### src/rtl/mp_serializer_hs.sv
// mp_serializer_hs: parallel word in (valid/ready), lanes_p-bit beats out (valid/ready),
//   with sof/eof marking the first and last beat of each word.
// Latency: first beat of an accepted word is valid one cycle after acceptance.
// Backpressure: ready_i low freezes data_o/sof_o/eof_o; v_o stays high until the beat transfers.
//
// Ports:
//   clk_i, reset_i    single clock, synchronous active-high reset
//   data_i, v_i       parallel word and its valid; sampled when v_i & ready_o
//   ready_o           a buffer slot is free (depends only on state, never on v_i/ready_i)
//   data_o, v_o       current serial beat and its valid
//   ready_i           downstream accepts the beat (transfer when v_o & ready_i)
//   sof_o, eof_o      beat 0 / last beat of a word, qualified by v_o
//
// Build option: define MP_SERIALIZER_PARITY_EN to append one trailing beat per word that
// carries per-lane even parity (bit k = XOR of all bits sent on lane k for that word);
// eof_o then flags the parity beat instead of the last data beat.
//
// width_p must be a multiple of lanes_p with width_p/lanes_p >= 2.

module mp_serializer_hs #(
  parameter int width_p     = 256,
  parameter int lanes_p     = 1,
  parameter int lsb_first_p = 1
) (
  input  logic               clk_i,
  input  logic               reset_i,
  input  logic [width_p-1:0] data_i,
  input  logic               v_i,
  output logic               ready_o,
  output logic [lanes_p-1:0] data_o,
  output logic               v_o,
  input  logic               ready_i,
  output logic               sof_o,
  output logic               eof_o
);

  localparam int beats_lp = width_p / lanes_p;
`ifdef MP_SERIALIZER_PARITY_EN
  localparam int beats_tot = beats_lp + 1;
`else
  localparam int beats_tot = beats_lp;
`endif
  localparam int cnt_w = (beats_tot > 1) ? $clog2(beats_tot) : 1;
  localparam logic [cnt_w-1:0] last_cnt = cnt_w'(beats_tot - 1);

  typedef enum logic {
    IDLE  = 1'b0,
    SHIFT = 1'b1
  } state_t;

  state_t             state_r;
  state_t             state_n;
  logic [width_p-1:0] shift_r;
  logic [width_p-1:0] hold_r;
  logic               hold_v_r;
  logic [cnt_w-1:0]   count_r;

  logic               running;
  logic               accept;
  logic               xfer;
  logic               last_beat;
  logic               load_in;
  logic               load_hold;
  logic               shift_en;
  logic               clear_sh;
  logic               hold_wr;
  logic [lanes_p-1:0] head;
  logic [width_p-1:0] shifted;
  logic [lanes_p-1:0] beat_dat;

  // Outputs are forced quiet while reset is held so nothing transfers mid-reset.
  assign ready_o   = ~hold_v_r & ~reset_i;
  assign running   = (state_r == SHIFT) & ~reset_i;
  assign accept    = v_i & ready_o;
  assign xfer      = running & ready_i;
  assign last_beat = (count_r == last_cnt);

  // The outgoing beat always sits at the "head" end of the shifter; the shift
  // direction decides which end that is.
  generate
    if (lsb_first_p != 0) begin : g_lsb
      assign head    = shift_r[lanes_p-1:0];
      assign shifted = shift_r >> lanes_p;
    end else begin : g_msb
      assign head    = shift_r[width_p-1 -: lanes_p];
      assign shifted = shift_r << lanes_p;
    end
  endgenerate

`ifdef MP_SERIALIZER_PARITY_EN
  // Parity accumulates from the beats actually transferred, so it needs no
  // separate fold of the word at load time (hold or direct path alike).
  logic [lanes_p-1:0] par_r;

  assign beat_dat = last_beat ? par_r : head;

  always_ff @(posedge clk_i) begin
    if (reset_i || load_in || load_hold || clear_sh) begin
      par_r <= '0;
    end else if (xfer && !last_beat) begin
      par_r <= par_r ^ head;
    end
  end
`else
  assign beat_dat = head;
`endif

  // Next-state and datapath control.
  always_comb begin
    state_n   = state_r;
    load_in   = 1'b0;
    load_hold = 1'b0;
    shift_en  = 1'b0;
    clear_sh  = 1'b0;
    hold_wr   = 1'b0;
    case (state_r)
      IDLE: begin
        if (accept) begin
          load_in = 1'b1;
          state_n = SHIFT;
        end
      end
      SHIFT: begin
        if (xfer && last_beat) begin
          // Refill immediately so the next word follows with no bubble;
          // the held word has priority because it was accepted earlier.
          if (hold_v_r) begin
            load_hold = 1'b1;
          end else if (accept) begin
            load_in = 1'b1;
          end else begin
            clear_sh = 1'b1;
            state_n  = IDLE;
          end
        end else if (xfer) begin
          shift_en = 1'b1;
        end
        // An accepted word that is not going straight into the shifter parks
        // in the holding register. ready_o is low while it is full, so this
        // never overwrites a pending word.
        if (accept && !load_in) begin
          hold_wr = 1'b1;
        end
      end
      default: state_n = IDLE;
    endcase
  end

  always_ff @(posedge clk_i) begin
    if (reset_i) begin
      state_r  <= IDLE;
      shift_r  <= '0;
      count_r  <= '0;
      hold_r   <= '0;
      hold_v_r <= 1'b0;
    end else begin
      state_r <= state_n;

      if (load_in) begin
        shift_r <= data_i;
        count_r <= '0;
      end else if (load_hold) begin
        shift_r <= hold_r;
        count_r <= '0;
      end else if (clear_sh) begin
        shift_r <= '0;
        count_r <= '0;
      end else if (shift_en) begin
        shift_r <= shifted;
        count_r <= count_r + cnt_w'(1);
      end

      if (hold_wr) begin
        hold_r   <= data_i;
        hold_v_r <= 1'b1;
      end else if (load_hold) begin
        hold_v_r <= 1'b0;
      end
    end
  end

  assign v_o    = running;
  assign data_o = running ? beat_dat : '0;
  assign sof_o  = running & (count_r == '0);
  assign eof_o  = running & last_beat;

endmodule
### config.mk
export PLATFORM = ihp-sg13g2
export DESIGN_NAME = mp_serializer_hs
export DESIGN_NICKNAME = d
export VERILOG_FILES = /design/src/rtl/mp_serializer_hs.sv
export SDC_FILE = /design/constraint.sdc
export NUM_CORES = 1
export LEC_CHECK = 0
export BUFFER_PORTS_ARGS = -buffer_cell sg13g2_buf_4
export CORE_ASPECT_RATIO = 0.7
export CORE_MARGIN = 35
export CORE_UTILIZATION = 52
export CTS_CLUSTER_DIAMETER = 150
export DETAILED_ROUTE_END_ITERATION = 6
export HOLD_SLACK_MARGIN = 0.08
export MAX_ROUTING_LAYER = Metal4
export PLACE_DENSITY = 0.75
export SYNTH_ARGS = -nofsm -noshare
export SYNTH_HDL_FRONTEND = slang
export SYNTH_SLANG_ARGS = --single-unit
### constraint.sdc
create_clock -name clk_i -period 1.6 [get_ports clk_i]
set_clock_uncertainty 0.1 [all_clocks]
set_input_delay 0.08 -clock clk_i [delete_from_list [all_inputs] [get_ports clk_i]]
set_output_delay 0.08 -clock clk_i [all_outputs]
set_load 0.005 [all_outputs]
==> results of run 1 <==
placed cells by master, fill, tap and decap left out, types with 124 or more instances in the layout:
| cell | count |
|---|---|
| sg13g2_nand3_1 | 124 |
| sg13g2_dlygate4sd3_1 | 263 |
| sg13g2_buf_1 | 261 |
| sg13g2_a221oi_1 | 452 |
| sg13g2_inv_1 | 257 |
| sg13g2_a21oi_1 | 181 |
| sg13g2_nand2_1 | 683 |
| sg13g2_buf_4 | 302 |
| sg13g2_tiehi | 522 |
| sg13g2_buf_16 | 156 |
| sg13g2_dfrbpq_1 | 521 |
cells by family after synthesis:
| group | share of synthesized area [%] |
|---|---|
| and+or+nand+nor | 16.36 |
| other | 0.01514 |
| AOI/OAI and AO/OA | 18.68 |
| xor gates and xnor gates | 0.2120 |
| DFF | 53.35 |
| buffers and inverters | 11.39 |
report_power, final:
part	switching, W	internal (W)
clock network	0.00430	0.00888
registers	0.000268	0.0185
logic	0.00156	0.00166
total	0.00613	0.0291
path summary, 6_finish.rpt:
check | slack, ps | depth (start not counted) | endpoint | from
worst min register to register | 200 | 2 | hold_r[169]$_SDFFE_PP0P_ | hold_r[169]$_SDFFE_PP0P_
worst max register to register | -100 | 9 | shift_r[206]$_SDFFE_PP0P_ | count_r[2]$_SDFFE_PP0P_
worst min-delay path | 130 | 6 | count_r[3]$_SDFFE_PP0P_ | reset_i
worst max-delay path | -150 | 11 | shift_r[206]$_SDFFE_PP0P_ | ready_i
metal layers:
metal | track usage (%) | vias up
Metal1 | - | 12550
Metal2 | 28.37 | 12510
Metal3 | 16.29 | 1467
Metal4 | 0.8394 | 0
Metal5 | - | -
layout make-up:
cell class	instances	share of cell area, %
flip-flops and latches	522	36.97
inverters	257	2.022
clock buffers	98	6.426
repair buffers	1065	23.58
tie cells	522	5.477
multi-input cells	1715	25.52
state kept, by name, indices dropped and copies added (netlist names):
| register | cells |
|---|---|
| count_r | 8 |
| hold_r | 256 |
| hold_v_r | 1 |
| shift_r | 256 |
| state_r | 1 |
what timing repair did:
item	4_1_cts	5_1_grt
gates resized for setup	52	404
setup buffers	10	29
cloned	0	0
setup endpoints to repair	99	463
pin swaps	44	282
endpoints found under the hold margin	519	0
hold buffers	263	0
per-stage QoR:
stage	power (W)	cell area (um2)	setup slack (ps)	hold slack [ps]
finish	0.03521	69170	-154.5	134.9
global route	0.03597	69170	-178.9	108.7
CTS	0.03467	65750	-45.33	89.01
detailed placement	0.02118	56580	-370.1	157.7
global placement	0.02109	56560	7.706	154.7
floorplan	0.02020	51720	122.9	85.76
critical path, cell delays in order:
cell and delay [ps]:
sg13g2_buf_4 70, sg13g2_dlygate4sd3_1 410, sg13g2_nand3b_1 140, sg13g2_buf_2 130, sg13g2_nor2_2 80, sg13g2_and2_2 180
sg13g2_buf_16 110, sg13g2_buf_4 110, sg13g2_buf_8 90, sg13g2_a221oi_1 70, sg13g2_a221oi_1 310
==> results.toml, run 1 <==
[logic_synthesis]
avgSynthCellArea_um2 = 17.21
synth_top_area_share_pct = 53.35
synth_warnings = 1
synth_commonest_cells = "772 x sg13g2_nand2_1, 522 x sg13g2_dfrbpq_1, 452 x sg13g2_a221oi_1"
synthDistinctLibCells = 29
syn-instance-count = 2785
ys_dominant_reg_cell = "sg13g2_dfrbpq_1"
post_synth_main_area_contributors = "sg13g2_dfrbpq_1 53%, sg13g2_a221oi_1 14%, sg13g2_nand2_1 12%"
post_synth_instance_area_mm2 = 0.04793
synth_most_common_cell = "sg13g2_nand2_1"
synth.yosys.seq_area_share_pct = 53.35
post-synth-top-area-cell = "sg13g2_dfrbpq_1"
synth_seq_cells = 522

[sta]
final_number_of_setup_violating_endpoints = 350
rsz_0062_raised_after_global_routing = "yes"
post-route-period-util_pct = 109.7
hold_violations = 0
totalNegativeSetupSlack_ps = -16130
layout_setup_ws_ps = -154.5
worstMarginPinSlew_ps = 320.2
relative_slew_margins_pct = 87.23
timing.fmax_mhz = 570.0
fanout_violations = 1
fin_crit_ps = 1755
finalMaxSlewViolations = 0

[worst_setup_path]
crit_required_ps = 1620
end_kind = "register"
worst_setup_path_start_kind = "primary input"
cp.arrival_ps = 1780
worstPathMaxFanout = 8
critPathKind = "in2reg"

[global_routing]
grt_start_max_net_pins = 17
global_route_wire_length_before_repair_mm = 189.4
grt_pass1_vias = 26230
grt_remaining_overflow = 0
grt_antenna_before_repair = 2
gr-usage-all-layers_pct = 15.25

[clock_network]
cts_tree = "built"
clock-sinks = 522
cts-root-buf = "sg13g2_buf_16"
worst_case_clock_buffer_depth = 3
cts_buffers = 83
cts.clk_slew.worst_paths_ps = 30
worstSkewPairLatency_ps = 330
ctsHtreeMaxLevel = 4

[routing]
wire_per_inst_um = 31.41
post_route_wl_mm = 131.3
dr.first_iter.drc_count = 2049
drt-metal2-wl_mm = 68.85
route.top_layer_used = "Metal4"
drcViolationCount = 0
vias_per_cell = 6.346
detail_route.first_pass.iterations = 5
dr_wl_metal4_mm = 10.38
final_antenna_net_count = 0
dr_total_vias = 26520
route.metal3.wl_mm = 52.06

[final_layout]
drive_above_1_share_pct = 19.48
final_core_util_pct = 76.51
antenna_cells_inserted = 0
final.fill_count = 3301
finish.net_count = 4426
flow.area_growth_from_synthesis_pct = 44.31
multi_input_area_mm2 = 0.01765
final_instance_count_excl_fillers = 4179
seq_area_mm2 = 0.02557

[place]
gp_congestion = 0.6309
placement.io_buffers = 264
post-place-cells = 3780
place_hpwl_mm = 90.60

[floorplan]
row_count = 66
chipHeight_um = 324.0
die_extent_in_x_um = 432.9
tapcell.inserted = 0
ioPinCount = 265
dieArea_mm2 = 0.1403
core_mm2 = 0.09041
initial_core_util_pct = 53.02

[power_and_ir_drop]
irDropWorstVdd_mv = 11.60
power.leakage_nw = 2007
power_per_cell_area_mw_per_mm2 = 509.0

[min_path]
min_path_type = "in2reg"

[run_status]
failing_checks = "max-fanout violations, negative setup slack"
run_status = "finished, violations left"

[run]
drv_cap = 0
Power figures use the tool's default switching activity.
==> run 2, diff against run 1 <==
--- a/config.mk
+++ b/config.mk
@@ -6,14 +6,14 @@
 export NUM_CORES = 1
 export LEC_CHECK = 0
 export BUFFER_PORTS_ARGS = -buffer_cell sg13g2_buf_4
-export CORE_ASPECT_RATIO = 0.7
+export CORE_ASPECT_RATIO = 1.4
 export CORE_MARGIN = 35
 export CORE_UTILIZATION = 52
 export CTS_CLUSTER_DIAMETER = 150
 export DETAILED_ROUTE_END_ITERATION = 6
 export HOLD_SLACK_MARGIN = 0.08
 export MAX_ROUTING_LAYER = Metal4
-export PLACE_DENSITY = 0.75
+export PLACE_DENSITY = 0.72
 export SYNTH_ARGS = -nofsm -noshare
 export SYNTH_HDL_FRONTEND = slang
 export SYNTH_SLANG_ARGS = --single-unit
==> constraint.sdc (replaced) <==
create_clock -name clk_i -period 2.1 [get_ports clk_i]
set_clock_uncertainty 0.1 [all_clocks]
set_input_delay 0.105 -clock clk_i [delete_from_list [all_inputs] [get_ports clk_i]]
set_output_delay 0.105 -clock clk_i [all_outputs]
set_load 0.005 [all_outputs]
==> run 2 against run 1 <==
  * The run ends with max-fanout violations unresolved
  * Global-route usage down 0.95 points
  * Largest power group unchanged
  * Critical path type unchanged
  * Combinational power down 39%
  * Die area about the same
==> results.toml, run 2 (same netlist as run 1, synthesis figures left out) <==
[place]
place_hpwl_mm = 86.74
gp_congestion = 0.6703
placement.io_buffers = 264
setup_slack_after_placement_ps = 253.1

[floorplan]
initial_core_util_pct = 52.63
core_mm2 = 0.09108
row_count = 94
die_extent_in_x_um = 326.6
tapcell.inserted = 0
chipHeight_um = 429.2
ioPinCount = 265
dieArea_mm2 = 0.1402

[clock_network]
clock-sinks = 522
worst_case_clock_buffer_depth = 3
cts_tree = "built"
post-cts-setup-buffers = 0
cts_buffers = 83
cts-root-buf = "sg13g2_buf_16"
cts_hold_buffers = 259
ctsResizeCount = 0
cts.clk_slew.worst_paths_ps = 30
worstSkewPairLatency_ps = 330
ctsHtreeMaxLevel = 4

[worst_setup_path]
critPathLaunch = "reset_i"
slowest_stage = "sg13g2_dlygate4sd3_1"
critical_path.cell_chain = "dlygate4sd3_1 -> buf_4 -> nand3b_1 -> or4_1 -> a21oi_2 -> buf_8 -> buf_1 -> buf_1 -> nand2_1 -> a221oi_1"
end_kind = "register"
worstPathMaxFanout = 8
worst_r2r_path_depth = 9
crit_top_cell = "sg13g2_buf_1"
worst_r2r_startpoint = "state_r$_SDFF_PP0_"
cp_slowest_stage_delay_ps = 370
cp.arrival_ps = 1980
crit_required_ps = 2160
critPathKind = "in2reg"
worst_setup_path_start_kind = "primary input"

[routing]
wire_per_inst_um = 27.80
dr_wl_metal4_mm = 5.131
detail_route.first_pass.iterations = 5
vias_per_cell = 6.006
drcViolationCount = 0
final_antenna_net_count = 0
dr.first_iter.drc_count = 1483
dr_total_vias = 24610
post_route_wl_mm = 113.9
drt-metal2-wl_mm = 59.02
route.metal3.wl_mm = 49.73

[sta]
rsz_0062_raised_after_global_routing = "no"
worstMarginPinSlew_ps = 311.6
finalMaxSlewViolations = 0
final_number_of_setup_violating_endpoints = 0
totalNegativeSetupSlack_ps = 0
timing.fmax_mhz = 519.7
layout_setup_ws_ps = 175.8
fanout_violations = 1
fin_crit_ps = 1924
hold_slack_ps = 195.9
post-route-period-util_pct = 91.63
relative_slew_margins_pct = 87.57
hold_violations = 0

[global_routing]
grt_antenna_before_repair = 0
gr-usage-all-layers_pct = 14.30
grt_pass1_vias = 25150
grt_remaining_overflow = 0
global_route_wire_length_before_repair_mm = 176.5
grt_start_max_net_pins = 17

[power_and_ir_drop]
power.leakage_nw = 2190
power_per_cell_area_mw_per_mm2 = 411.1
irDropWorstVdd_mv = 14.82

[final_layout]
final_core_util_pct = 69.99
drive_above_1_share_pct = 9.934
biggestRegsByFlops = "hold_r: 256 flops, shift_r: 256 flops, count_r: 8 flops"
final.fill_count = 4006
antenna_cells_inserted = 0
mostFrequentLayoutCells = "772 x sg13g2_nand2_1, 522 x sg13g2_dfrbpq_1, 522 x sg13g2_tiehi"
finish.net_count = 4344
flow.area_growth_from_synthesis_pct = 32.97
final_common_cell = "sg13g2_nand2_1"

[run]
drv_cap = 0

[min_path]
min_path_cells = 2
min_path_type = "reg2reg"
holdCritStartpoint = "hold_r[138]$_SDFFE_PP0P_"

[run_status]
failing_checks = "max-fanout violations"
run_status = "finished, violations left"
run 2: worst max-delay path, delay by kind of cell:
family                 cells  cell delay, ps
and+or+nand+nor            3             540
AOI/OAI and AO/OA          2             360
buffers and inverters      5             970
run 2: stage by stage:
| stage | power (W) | instances | instance area (um2) |
|---|---|---|---|
| detailed placement | 0.01601 | 3740 | 55070 |
| CTS | 0.02621 | 4097 | 63740 |
| floorplan | 0.01539 | 3306 | 51720 |
| global route | 0.02683 | 4097 | 63740 |
| global placement | 0.01595 | 3740 | 55070 |
| finish | 0.02620 | 4097 | 63740 |
run 2: worst paths after layout:
check,end,slack (ps)
worst max-delay path,shift_r[67]$_SDFFE_PP0P_,180
worst min-delay path,hold_r[138]$_SDFFE_PP0P_,200
worst max register to register,shift_r[64]$_SDFFE_PP0P_,180
worst min register to register,hold_r[138]$_SDFFE_PP0P_,200
run 2: per-layer routing:
metal | GRT usage, % | vias up | share of wire (%)
Metal2 | 25.95 | 11350 | 52
Metal3 | 16.16 | 891 | 44
Metal4 | 0.3110 | 0 | 4.5
Metal1 | - | 12370 | -
Metal5 | - | - | 0
run 2: final cells by class:
class	count	area (um2)	share of cell area (%)
repair buffers	983	11640	18.26
clock buffers	98	4445	6.974
tie cells	522	3788	5.944
inverters	257	1399	2.195
flip-flops and latches	522	25570	40.12
multi-input cells	1715	16900	26.51
run 2: report_power, final:
part,internal (W),total (W),switching (W)
registers,0.0141,0.0143,0.000189
logic,0.000929,0.00196,0.00103
clock network,0.00677,0.00993,0.00316
total,0.0218,0.0262,0.00438
==> run 3, diff against run 2 <==
--- a/config.mk
+++ b/config.mk
@@ -5,6 +5,7 @@
 export SDC_FILE = /design/constraint.sdc
 export NUM_CORES = 1
 export LEC_CHECK = 0
+export ABC_AREA = 1
 export BUFFER_PORTS_ARGS = -buffer_cell sg13g2_buf_4
 export CORE_ASPECT_RATIO = 1.4
 export CORE_MARGIN = 35
@@ -14,6 +15,7 @@
 export HOLD_SLACK_MARGIN = 0.08
 export MAX_ROUTING_LAYER = Metal4
 export PLACE_DENSITY = 0.72
+export SKIP_CTS_REPAIR_TIMING = 1
 export SYNTH_ARGS = -nofsm -noshare
 export SYNTH_HDL_FRONTEND = slang
 export SYNTH_SLANG_ARGS = --single-unit
==> run 3 against run 2 <==
  * The run still ends with max-fanout violations unresolved
  * Critical path depth is 3 higher
  * Synthesized cell count rose by 24%
  * Final cell count increased by 17%
  * Area after synthesis rose by 7.4%
  * Register-to-register slack improved by 90 ps
  * Core utilization decreased by 0.089 points
  * Flip-flop and latch count is the same
  * Die area increased by 6.0%
  * Critical path type unchanged
  * Largest power group unchanged
==> results.toml, run 3 <==
[worst_setup_path]
worst_r2r_path_depth = 13
worst_setup_path_start_kind = "primary input"
critPathKind = "in2reg"
timing.reg2reg.setup_slack_ps = 270
crit-reg2reg-capture = "shift_r[211]$_SDFFE_PP0P_"
end_kind = "register"
worstPathMaxFanout = 8
crit_required_ps = 2210
critPathLaunch = "reset_i"
cp.arrival_ps = 1980
worst_r2r_startpoint = "state_r$_SDFF_PP0_"

[floorplan]
ioPinCount = 265
dieArea_mm2 = 0.1486
row_count = 97
die_extent_in_x_um = 335.9
core_mm2 = 0.09733
tapcell.inserted = 0
chipHeight_um = 442.3
initial_core_util_pct = 52.88

[final_layout]
final.fill_count = 4562
antenna_cells_inserted = 0
finish.net_count = 5043
mostFrequentLayoutCells = "522 x sg13g2_dfrbpq_1, 522 x sg13g2_tiehi, 512 x sg13g2_o21ai_1"
seq_area_mm2 = 0.02557
flow.area_growth_from_synthesis_pct = 32.17
drive_above_1_share_pct = 11.30
biggestRegsByFlops = "hold_r: 256 flops, shift_r: 256 flops, count_r: 8 flops"
multi_input_area_mm2 = 0.02026

[routing]
drt-metal2-wl_mm = 61.63
dr_total_vias = 26040
dr.first_iter.drc_count = 1118
final_antenna_net_count = 0
post_route_wl_mm = 114.0
detail_route.first_pass.iterations = 5
route.metal3.wl_mm = 49.35
drcViolationCount = 0
vias_per_cell = 5.428
wire_per_inst_um = 23.78
dr_wl_metal4_mm = 3.052

[logic_synthesis]
post_synth_xor_area_fraction_pct = 0.05640
synth_top_area_share_pct = 49.68
synth_most_common_cell = "sg13g2_dfrbpq_1"
syn-instance-count = 3443
ys_dominant_reg_cell = "sg13g2_dfrbpq_1"
post-synth-top-area-cell = "sg13g2_dfrbpq_1"
muxShareOfSynthArea_pct = 0
synth_seq_cells = 522
synthDistinctLibCells = 28
area_fraction_in_and_or_nand_and_nor_cells_after_synthesis_pct = 23.23
synth_comb_area_leader = "simple AND/OR/NAND/NOR gates"
share_of_the_synthesized_area_in_compound_gates_ao_oa_aoi_oai_pct = 16.09
avgSynthCellArea_um2 = 14.95
synth_warnings = 1
synth_commonest_cells = "522 x sg13g2_dfrbpq_1, 512 x sg13g2_o21ai_1, 469 x sg13g2_nand2_1"
post_synth_instance_area_mm2 = 0.05147
post_synth_main_area_contributors = "sg13g2_dfrbpq_1 50%, sg13g2_o21ai_1 9.0%, sg13g2_nand3_1 7.1%"
synth.yosys.seq_area_share_pct = 49.68

[clock_network]
cts_tree = "built"
worst_case_clock_buffer_depth = 3
cts_buffers = 83
ctsHtreeMaxLevel = 4
clock-sinks = 522
cts.clk_slew.worst_paths_ps = 20
worstSkewPairLatency_ps = 330
cts-root-buf = "sg13g2_buf_16"

[power_and_ir_drop]
sequentialPowerShare_pct = 53.9
power.leakage_nw = 2319
p_switching_w = 0.004611
design_power_total_w = 0.02672
pwr-share-clk_pct = 37.3
internal_power_w = 0.02210
irDropWorstVdd_mv = 12.97
power_per_cell_area_mw_per_mm2 = 392.7
combPwrFrac_pct = 8.8
power_switching_share_pct = 17.26

[sta]
fin_crit_ps = 1867
finalMaxSlewViolations = 0
fanout_violations = 1
rsz_0062_raised_after_global_routing = "no"
hold_violations = 0
timing.fmax_mhz = 535.7
final_number_of_setup_violating_endpoints = 0
totalNegativeSetupSlack_ps = 0
relative_slew_margins_pct = 87.66
worstMarginPinSlew_ps = 309.4
post-route-period-util_pct = 88.89

[global_routing]
grt_pass1_vias = 25690
grt_remaining_overflow = 0
gr-usage-all-layers_pct = 12.90
global_route_wire_length_before_repair_mm = 168.7
grt_antenna_before_repair = 0
grt_start_max_net_pins = 17

[place]
place_hpwl_mm = 85.15
gp_congestion = 0.6637
placement.io_buffers = 264

[run_status]
run_status = "finished, violations left"
failing_checks = "max-fanout violations"

[min_path]
holdCritStartpoint = "hold_r[222]$_SDFFE_PP0P_"
timing.hold.worst_endpoint = "hold_r[222]$_SDFFE_PP0P_"
min_path_cells = 2
min_path_type = "reg2reg"

[run]
drv_cap = 0
-- run 3: cell count changes in the layout (fill, tap and decap cells not counted), moves of 29 or more --
| cell | delta |
|---|---|
| sg13g2_nor2b_1 | +252 |
| sg13g2_a221oi_1 | -451 |
| sg13g2_nor2_1 | +275 |
| sg13g2_o21ai_1 | +508 |
| sg13g2_nand2_1 | -303 |
| sg13g2_a21oi_1 | +93 |
| sg13g2_buf_2 | +40 |
| sg13g2_nand2_2 | +33 |
| sg13g2_and3_1 | -61 |
| sg13g2_a21oi_2 | +29 |
| sg13g2_nand3_1 | +276 |
-- run 3: metal layers --
metal / vias to the layer above / share of wire (%) / track usage, %
Metal5: - / 0 / -
Metal4: 0 / 2.7 / 0.03653
Metal3: 503 / 43 / 15.07
Metal2: 11660 / 54 / 23.07
Metal1: 13870 / - / -
-- run 3: layout make-up --
class                   instances  area share [%]
multi-input cells            2356           29.79
inverters                     270           2.179
flip-flops and latches        522           37.59
clock buffers                  98           6.535
repair buffers               1028           18.34
tie cells                     522           5.569
-- run 3: cells by family after synthesis --
| kind of cell | after synthesis |
|---|---|
| flops | 522 |
| simple gates | 1460 |
| buf+inv | 564 |
| compound gates | 894 |
| xor+xnor | 2 |
| other cells | 1 |
-- run 3: worst max path at each step --
stage                     slack (ps)                        end  depth (start not counted)
after floorplan                  670  shift_r[148]$_SDFFE_PP0P_                         15
after global placement           190  shift_r[209]$_SDFFE_PP0P_                         12
after detailed placement         150  shift_r[209]$_SDFFE_PP0P_                         12
after CTS                        140  shift_r[211]$_SDFFE_PP0P_                         12
after global routing              40  shift_r[209]$_SDFFE_PP0P_                         11
final                            230   shift_r[57]$_SDFFE_PP0P_                         13
-- run 3: worst max-delay path, stage by stage --
cell and delay (ps):
sg13g2_dlygate4sd3_1 390, sg13g2_buf_4 110, sg13g2_nor2_1 90, sg13g2_and2_1 170, sg13g2_nand2_1 190, sg13g2_buf_4 150, sg13g2_buf_1 190, sg13g2_buf_1 120
sg13g2_buf_1 140, sg13g2_nand3_1 70, sg13g2_nand3_1 110, sg13g2_nor2_1 100, sg13g2_nor2_1 50
-- run 3: power by group through the flow --
stage	Sequential (W)	Combinational, W	Clock, W
floorplan	0.0144	0.00133	0
global placement	0.0145	0.00195	0
detailed placement	0.0145	0.00197	0
CTS	0.0144	0.00199	0.0100
global route	0.0144	0.00260	0.0104
finish	0.0144	0.00234	0.00996
-- run 3: per-stage QoR --
step	cell area [um2]	hold WS [ps]	util [%]	setup WS [ps]	std cells
final	68030	183.8	69.90	233.3	4796
after global routing	68030	177.1	69.90	38.74	4796
after CTS	63780	-230.3	65.54	136.1	4536
after detailed placement	59340	161.4	60.97	150.4	4438
after global placement	59340	159.3	60.97	185.4	4438
after floorplan	55250	105.8	-	674.1	3964
